File: src/rtl/rf_arb_pkg.sv
// Shared sizing defaults and FSM state encoding for the register-file port arbiter.
package rf_arb_pkg;

  localparam int unsigned XLEN  = 32;
  localparam int unsigned NREGS = 32;
  localparam int unsigned AW    = $clog2(NREGS);

  typedef enum logic [2:0] {
    ST_INIT      = 3'd0,
    ST_IDLE      = 3'd1,
    ST_HALT_WAIT = 3'd2,
    ST_ACCESS    = 3'd3,
    ST_RESP      = 3'd4
  } state_e;

endpackage

File: src/rtl/regfile_port_arbiter_if.sv
// Bundle of pipeline writeback, register-file port and debug-loader signals around the arbiter.
interface regfile_port_arbiter_if #(
  parameter int unsigned XLEN  = rf_arb_pkg::XLEN,
  parameter int unsigned NREGS = rf_arb_pkg::NREGS
);
  localparam int unsigned AW = $clog2(NREGS);

  logic            wb_we;
  logic [AW-1:0]   wb_rd;
  logic [XLEN-1:0] wb_data;
  logic [AW-1:0]   core_rs1;
  logic            core_halted;
  logic            stall_req;
  logic            rf_we;
  logic [AW-1:0]   rf_rd;
  logic [XLEN-1:0] rf_wdata;
  logic [AW-1:0]   rf_rs1;
  logic [XLEN-1:0] rf_rs1_data;
  logic            dbg_req;
  logic            dbg_we;
  logic [AW-1:0]   dbg_addr;
  logic [XLEN-1:0] dbg_wdata;
  logic            dbg_ack;
  logic [XLEN-1:0] dbg_rdata;
  logic            init_done;

  modport slave (
    input  wb_we, wb_rd, wb_data, core_rs1, core_halted, rf_rs1_data,
           dbg_req, dbg_we, dbg_addr, dbg_wdata,
    output stall_req, rf_we, rf_rd, rf_wdata, rf_rs1, dbg_ack, dbg_rdata, init_done
  );

  modport master (
    output wb_we, wb_rd, wb_data, core_rs1, core_halted, rf_rs1_data,
           dbg_req, dbg_we, dbg_addr, dbg_wdata,
    input  stall_req, rf_we, rf_rd, rf_wdata, rf_rs1, dbg_ack, dbg_rdata, init_done
  );

endinterface

File: src/rtl/regfile_port_arbiter.sv
// Shares the register-file write/rs1 ports between the core pipeline and a debug loader,
// clearing x1..x(NREGS-1) after reset and halting the core around each debug access.
module regfile_port_arbiter #(
  parameter int unsigned XLEN  = rf_arb_pkg::XLEN,
  parameter int unsigned NREGS = rf_arb_pkg::NREGS
) (
  input  logic                  clk,
  input  logic                  rst,
  regfile_port_arbiter_if.slave bus
);
  import rf_arb_pkg::*;

  localparam int unsigned     AW       = $clog2(NREGS);
  localparam logic [AW-1:0]   LAST_REG = AW'(NREGS - 1);
  localparam logic [AW-1:0]   X0       = '0;

  localparam logic [2:0] S_INIT      = 3'(ST_INIT);
  localparam logic [2:0] S_IDLE      = 3'(ST_IDLE);
  localparam logic [2:0] S_HALT_WAIT = 3'(ST_HALT_WAIT);
  localparam logic [2:0] S_ACCESS    = 3'(ST_ACCESS);
  localparam logic [2:0] S_RESP      = 3'(ST_RESP);

  logic [2:0]      state_q, state_d;
  logic [AW-1:0]   cnt_q, cnt_d;
  logic            init_done_q;
  logic [XLEN-1:0] rdata_q;

  logic            we_c;
  logic [AW-1:0]   rd_c;
  logic [XLEN-1:0] wdata_c;
  logic [AW-1:0]   rs1_c;
  logic            stall_c;
  logic            ack_c;
  logic            rload_c;

  // State, clear counter and debug read-data registers
  always_ff @(posedge clk or posedge rst) begin
    if (rst) begin
      state_q     <= S_INIT;
      cnt_q       <= AW'(1);
      init_done_q <= 1'b0;
      rdata_q     <= '0;
    end else begin
      state_q <= state_d;
      cnt_q   <= cnt_d;
      if (state_q == S_INIT && cnt_q == LAST_REG) init_done_q <= 1'b1;
      if (rload_c) rdata_q <= (bus.dbg_addr == X0) ? '0 : bus.rf_rs1_data;
    end
  end

  // Next state plus write-port and rs1 muxes; writeback passes through unless overridden
  always_comb begin
    state_d = state_q;
    cnt_d   = cnt_q;
    we_c    = bus.wb_we;
    rd_c    = bus.wb_rd;
    wdata_c = bus.wb_data;
    rs1_c   = bus.core_rs1;
    stall_c = 1'b1;
    ack_c   = 1'b0;
    rload_c = 1'b0;
    case (state_q)
      S_INIT: begin
        we_c    = 1'b1;
        rd_c    = cnt_q;
        wdata_c = '0;
        if (cnt_q == LAST_REG) state_d = S_IDLE;
        else                   cnt_d   = cnt_q + AW'(1);
      end
      S_IDLE: begin
        stall_c = 1'b0;
        if (bus.dbg_req) state_d = S_HALT_WAIT;
      end
      S_HALT_WAIT: begin
        if (bus.core_halted) state_d = S_ACCESS;
      end
      S_ACCESS: begin
        rs1_c = bus.dbg_addr;
        // A writeback in flight wins; the debug access retries next cycle
        if (!bus.wb_we) begin
          if (bus.dbg_we) begin
            we_c    = 1'b1;
            rd_c    = bus.dbg_addr;
            wdata_c = bus.dbg_wdata;
          end else begin
            rload_c = 1'b1;
          end
          state_d = S_RESP;
        end
      end
      S_RESP: begin
        stall_c = 1'b0;
        ack_c   = 1'b1;
        state_d = S_IDLE;
      end
      default: begin
        state_d = S_INIT;
        cnt_d   = AW'(1);
      end
    endcase
  end

  // x0 is hardwired, so no write to it ever reaches the register file
  assign bus.rf_we     = we_c & (rd_c != X0) & ~rst;
  assign bus.rf_rd     = rd_c;
  assign bus.rf_wdata  = wdata_c;
  assign bus.rf_rs1    = rs1_c;
  assign bus.stall_req = stall_c;
  assign bus.dbg_ack   = ack_c;
  assign bus.dbg_rdata = rdata_q;
  assign bus.init_done = init_done_q;

endmodule

File: src/flat_wrapper.sv
// flat-port wrapper written by rule: the top's interface ports become plain ports
module regfile_port_arbiter_flat import rf_arb_pkg::*;
#(
  parameter int unsigned XLEN  = rf_arb_pkg::XLEN,
  parameter int unsigned NREGS = rf_arb_pkg::NREGS
)
  (clk, rst, bus_wb_we, bus_wb_rd, bus_wb_data, bus_core_rs1, bus_core_halted, bus_rf_rs1_data, bus_dbg_req, bus_dbg_we, bus_dbg_addr, bus_dbg_wdata, bus_stall_req, bus_rf_we, bus_rf_rd, bus_rf_wdata, bus_rf_rs1, bus_dbg_ack, bus_dbg_rdata, bus_init_done);
  regfile_port_arbiter_if #(.XLEN(XLEN), .NREGS(NREGS)) bus_i ();
  input  logic clk;
  input  logic rst;
  input wire logic [$bits(bus_i.wb_we)-1:0] bus_wb_we;
  input wire logic [$bits(bus_i.wb_rd)-1:0] bus_wb_rd;
  input wire logic [$bits(bus_i.wb_data)-1:0] bus_wb_data;
  input wire logic [$bits(bus_i.core_rs1)-1:0] bus_core_rs1;
  input wire logic [$bits(bus_i.core_halted)-1:0] bus_core_halted;
  input wire logic [$bits(bus_i.rf_rs1_data)-1:0] bus_rf_rs1_data;
  input wire logic [$bits(bus_i.dbg_req)-1:0] bus_dbg_req;
  input wire logic [$bits(bus_i.dbg_we)-1:0] bus_dbg_we;
  input wire logic [$bits(bus_i.dbg_addr)-1:0] bus_dbg_addr;
  input wire logic [$bits(bus_i.dbg_wdata)-1:0] bus_dbg_wdata;
  output wire logic [$bits(bus_i.stall_req)-1:0] bus_stall_req;
  output wire logic [$bits(bus_i.rf_we)-1:0] bus_rf_we;
  output wire logic [$bits(bus_i.rf_rd)-1:0] bus_rf_rd;
  output wire logic [$bits(bus_i.rf_wdata)-1:0] bus_rf_wdata;
  output wire logic [$bits(bus_i.rf_rs1)-1:0] bus_rf_rs1;
  output wire logic [$bits(bus_i.dbg_ack)-1:0] bus_dbg_ack;
  output wire logic [$bits(bus_i.dbg_rdata)-1:0] bus_dbg_rdata;
  output wire logic [$bits(bus_i.init_done)-1:0] bus_init_done;
  assign bus_i.wb_we = bus_wb_we;
  assign bus_i.wb_rd = bus_wb_rd;
  assign bus_i.wb_data = bus_wb_data;
  assign bus_i.core_rs1 = bus_core_rs1;
  assign bus_i.core_halted = bus_core_halted;
  assign bus_i.rf_rs1_data = bus_rf_rs1_data;
  assign bus_i.dbg_req = bus_dbg_req;
  assign bus_i.dbg_we = bus_dbg_we;
  assign bus_i.dbg_addr = bus_dbg_addr;
  assign bus_i.dbg_wdata = bus_dbg_wdata;
  assign bus_stall_req = bus_i.stall_req;
  assign bus_rf_we = bus_i.rf_we;
  assign bus_rf_rd = bus_i.rf_rd;
  assign bus_rf_wdata = bus_i.rf_wdata;
  assign bus_rf_rs1 = bus_i.rf_rs1;
  assign bus_dbg_ack = bus_i.dbg_ack;
  assign bus_dbg_rdata = bus_i.dbg_rdata;
  assign bus_init_done = bus_i.init_done;
  regfile_port_arbiter #(.XLEN(XLEN), .NREGS(NREGS)) u_core (.clk(clk), .rst(rst), .bus(bus_i));
endmodule
File: config.mk
export PLATFORM = asap7
export DESIGN_NAME = regfile_port_arbiter_flat
export DESIGN_NICKNAME = d
export VERILOG_FILES = /design/src/rtl/rf_arb_pkg.sv /design/src/rtl/regfile_port_arbiter_if.sv /design/src/rtl/regfile_port_arbiter.sv /design/src/flat_wrapper.sv
export SDC_FILE = /design/constraint.sdc
export NUM_CORES = 1
export LEC_CHECK = 0
export BUFFER_PORTS_ARGS = -buffer_cell BUFx2_ASAP7_75t_R
export CAP_MARGIN = 20
export CORE_MARGIN = 1
export CORE_UTILIZATION = 44
export CORNER = TC
export DETAILED_ROUTE_END_ITERATION = 16
export GPL_ROUTABILITY_DRIVEN = 0
export GPL_TIMING_DRIVEN = 0
export PLACE_DENSITY = 0.89
export SLEW_MARGIN = 20
export SYNTH_ARGS = -nofsm -noshare
export SYNTH_HDL_FRONTEND = slang
export SYNTH_SLANG_ARGS = --single-unit
File: constraint.sdc
# times in ps, capacitances in fF
create_clock -name clk -period 350 [get_ports clk]
set_input_delay 35 -clock clk [delete_from_list [all_inputs] [get_ports clk]]
set_output_delay 35 -clock clk [all_outputs]
set_load 0.5 [all_outputs]
Word level (Yosys, flattened, before mapping)

Cells that the tools add are included.

Bits in registers: 41
Bits of input ports: 117
Output and inout bits: 78
Word-level logic and storage cells: 50

$add $sub $neg: 1
Equal/unequal tests: 10
Muxes and demuxes: 23
Bitwise gates (word level): 4
Reduce and logical (&&, ||, !) cells: 8

Operator list:

| operator            | number |
|---|---|
| $mux 32             | 3 |
| $pmux 32 s2         | 1 |
| $mux 5              | 4 |
| $pmux 5 s2          | 2 |
| $pmux 3 s5          | 1 |
| $mux 3              | 4 |
| $ne 2x2->1 const B  | 5 |
| $mux 1              | 7 |
| $eq 3x2->1 const B  | 2 |
| $add 5x1->5 const B | 1 |
| $eq 5x5->1 const B  | 1 |
| $logic_not 5->1     | 1 |
| $reduce_bool 5->1   | 1 |
| $reduce_and 4->1    | 1 |
| $reduce_or 4->1     | 1 |
| $eq 3x1->1 const B  | 1 |
| $eq 3x3->1 const B  | 1 |
| $logic_not 3->1     | 1 |
| $and 1x1->1         | 2 |
| $not 1->1           | 2 |
| $pmux 1 s2          | 1 |
| $reduce_and 2->1    | 1 |
| $reduce_or 2->1     | 1 |
| $logic_and 1x1->1   | 1 |

Longest topological paths before layout

Depth in word-level cells: 6
Mapped depth: 8
Gate-level depth less buffers: 5

Worst setup path after synthesis

Ideal clock, no wire load.

Path kind: register to output
Start: reg u_core.state_q[0]
End: out bus_rf_we
Arrival time: 272.1 ps
Slack: 42.9 ps
Cell stages (with the launch flop): 9
Path buffers: 3
Cells stage by stage: DFFASRHQNx1 BUFx6f OR2x2 OR4x1 BUFx6f AO221x1 BUFx6f OR3x1 OA31x2

Word-level cells in the longest chain between the ends: 5

Ends and longest elaborated chain:

| element                                       | RTL line                    | RTL |
|---|---|---|
| from (decl)                                   | regfile_port_arbiter.sv:23  | `logic [2:0] state_q, state_d;` |
| from (signal assigned)                        | regfile_port_arbiter.sv:44  | `state_q <= state_d;` |
| $eq 3x2->1 or $logic_not 3->1 (tied branches) | regfile_port_arbiter.sv:62  | `case (state_q)` |
| $pmux 5 s2 (*)                                | regfile_port_arbiter.sv:62  |  |
| net bus_rf_rd[2]                              | flat_wrapper.sv:23          | `output wire logic [$bits(bus_i.rf_rd)-1:0] bus_rf_rd;` |
| $reduce_bool 5->1 (*)                         | regfile_port_arbiter.sv:104 | `assign bus.rf_we = we_c & (rd_c != X0) & ~rst;` |
| $and 1x1->1 (*) (2 in series)                 | regfile_port_arbiter.sv:104 |  |
| to (decl)                                     | flat_wrapper.sv:22          | `output wire logic [$bits(bus_i.rf_we)-1:0] bus_rf_we;` |

The timed path passes the listed nets; every way through them passes the cells marked *.

Worst setup path after layout

Start: reg u_core.state_q[0]
End: out bus_rf_we

Word-level cells in the longest chain between the ends: 5

Ends and longest elaborated chain:

| element                                       | RTL line |
|---|---|
| $eq 3x2->1 or $logic_not 3->1 (tied branches) | regfile_port_arbiter.sv:62 |
| $pmux 5 s2                                    | regfile_port_arbiter.sv:62 |
| $reduce_bool 5->1                             | regfile_port_arbiter.sv:104 |
| $and 1x1->1 (*) (2 in series)                 | regfile_port_arbiter.sv:104 |

Mark *: on every way between the ends. The rest lies on a longest branch, timed or not.

==> out/summary.txt <==
num rows: 33
total grt overflow: 0
failing checks: negative setup slack
Yosys cell types: 28
Initial Util: 0.4549
Die Width: 11.17 um
Final Instance Count excl. Fillers: 630
# diodes: 0
Routed WL: 1.233 mm
most frequent cell after synthesis: AND3x1
Tot GR Track Use: 0.1159
Synth-to-Final Area Change: 61.96%
Area contributors post-synth: DFFASRHQNx1 42%, AO22x1 12%, AND3x1 11%
Hold WC Path Type: primary input to flop
WS Path Type: flop to output pin
Max Root-Sink Buffers: 2
area post-placement: 55.08 sq um
Period minus WS final: 373.5 ps
pin slew with the least headroom to its limit: 96.25 ps
Initial DRT Pass Iterations: 3
YS warnings: 1
die area: 124.7 sq um
PwrDens: 13,930 nW/um^2
top-area cell type share of the netlist area: 0.4202
Max Cap Viol: 0
nets: 680
Final Hold Violating Endpoints: 0
wire per inst: 1.957 um
outcome: finished with violations
post-layout util: 0.7368
Cells after DPL: 581
Tot Pwr: 0.8345 mW
Port Buffers: 194
Slew Viols, Final: 0
Leak: 46.14 nW
PnR worst setup slack: -23.52 ps
Fill cells: 406
clock latency on the worst-skew pair: 55 ps
first-pass GRT wire length: 1.864 mm
share of layout cells above drive strength 1: 0.5124
CTS tree: built
CTS root buffer: BUFx2
startpoint types: flop
Synth Flop Type: DFFASRHQNx1
final worst-path cycle share: 1.067
I/O pin cnt: 195
Die H: 11.17 um
CTS Buf Count: 5
HPWL after detailed placement: 949.5 um
Crit. End Element: output pin
Seq. cell area: 15.54 sq um
RSZ-0062 raised after global routing: yes
most frequent cells after synthesis: 46 x AND3x1, 44 x INVx1, 43 x AO21x1
syn_area_per_cell: 0.1321 sq um
Slew HR: 0.6992
Post-Syn Instances: 280
Core Footprint: 81.31 sq um
Seq/Total Area, Yosys: 0.4202
Fmax: 2.677 GHz
DRT iter0 DRCs: 70
largest net degree at the start of global routing: 23
drt drc: 0
Non-Filler Cell Area, Final: 59.91 sq um
Crit path arrival time: 339 ps
area of the multi-input gates: 17.57 sq um
Worst Path Max Fanout: 4
H-Tree Level Count: 2
vias per cell: 6.452
Finish-stage setup viols: 21
Clock transition at path regs: 42 ps
vias in the first global route: 4,011
DRT antenna net count: 0
Yosys reg bits: 41
skew final: 5.084 ps
Fin Setup TNS: -161.2 ps
Clock Sinks: 41
Req. time, crit path: 315 ps
asr flop ratio synth: 1.000
area leader, netlist: DFFASRHQNx1
Peak VDD IR: 3.773 mV
Cell Area, Synth: 36.99 sq um
Vias: 4,065
metrics by stage:
step / setup WS, ps / hold WS (ps)
2_1_floorplan: 42.90 / 41.74
3_3_place_gp: 17.59 / 56.40
3_5_place_dp: 13.63 / 56.68
4_1_cts: -29.07 / 4.745
5_1_grt: -34.89 / 3.405
6_report: -23.52 / 6.959
registers in the layout, indices dropped and copies added, names as in the netlist:
signal and flops:
u_core.bus.dbg_rdata 32, u_core.bus.init_done 1, u_core.state_q 3, u_core.cnt_q 5
path summary, 6_finish.rpt:
path | slack [ps] | depth (start not counted) | startpoint | endpoint
setup / recovery | -24 | 8 | u_core.state_q[0]$_DFFE_PP0P_ | bus_rf_we
hold / removal | 7 | 3 | bus_rf_rs1_data[25] | u_core.bus.dbg_rdata[25]$_DFFE_PP0P_
setup reg to reg | 49 | 7 | u_core.state_q[1]$_DFFE_PP0P_ | u_core.bus.dbg_rdata[13]$_DFFE_PP0P_
hold reg to reg | 54 | 1 | u_core.bus.init_done$_DFFE_PP0P_ | u_core.bus.init_done$_DFFE_PP0P_
max in group asynchronous | 258 | 4 | rst | u_core.cnt_q[0]$_DFFE_PP1P_
min in group asynchronous | 12 | 3 | rst | u_core.cnt_q[1]$_DFFE_PP0P_
power by group:
part	leakage [nW]	internal [mW]	switching [mW]
clock network	0.904	0.0301	0.0503
registers	6.61	0.196	0.0243
logic	38.6	0.311	0.223
total	46.1	0.537	0.298
routing by layer:
metal | up-vias | routed length (um) | track usage
M1 | 1505 | - | -
M2 | 1999 | 339 | 0.2211
M3 | 408 | 571 | 0.2395
M4 | 153 | 175 | 0.04286
M5 | 0 | 147 | 0.06541
M6 | 0 | 0 | 0
M7 | - | 0 | 0
cell type report:
class                      count  area share
tie                           41     0.02993
multi-input combinational    170      0.2933
clock inverter                 2    0.003407
buffer                        20     0.03358
clock buffer                   6    0.009491
tap                           66     0.03212
sequential                    41      0.2594
timing repair buffer         240      0.3064
inverter                      44     0.03237
cell families (layout without fill, tap and decap cells):
logic type      count (synthesis)  after routing  share of synthesized area
flops                          41             41                     0.4202
buf+inv                        68            312                     0.1060
compound gates                 92             92                     0.2783
simple gates                   76             76                     0.1857
other cells                     1             41                   0.001182
xor+xnor                        2              2                   0.008672
what timing repair did:
| item | in CTS | in global routing |
|---|---|---|
| setup endpoints to repair | 35 | 36 |
| endpoints found under the hold margin | 51 | 0 |
| hold buffers | 33 | 0 |
| pin swaps | 12 | 11 |
| resized for setup | 24 | 24 |
| gates cloned | 2 | 1 |
| setup buffers | 7 | 3 |
placed cells by master, fill, tap and decap left out, types with 2 or more instances in the layout:
cell         synthesis  layout
OA31x2               2       2
INVx1               44      43
BUFx12f              0       2
AO21x1              43      43
OA21x2               3       3
NOR2x1               3       2
OR3x1                5       5
OA211x2              2       2
AND2x2               3       3
TIEHIx1              1      41
OR2x2                4       4
OR5x1                2       2
AO32x1               4       4
AO221x1              2       2
OAI21x1              2       2
AO22x1              33      33
AND5x1               2       2
DFFASRHQNx1         41      41
BUFx6f               3       7
BUFx3                2      33
NAND2x1              8       8
AND3x1              46      45
BUFx2               19     222
critical path: stages, from the launching register on:
cell         delay [ps]
DFFASRHQNx1          74
OR2x2                31
OR4x1                44
BUFx6f               23
BUFx6f               17
AND3x1               18
OR3x1                30
OA31x2               25
BUFx3                18
No activity file was read; power rests on OpenSTA's default activity.
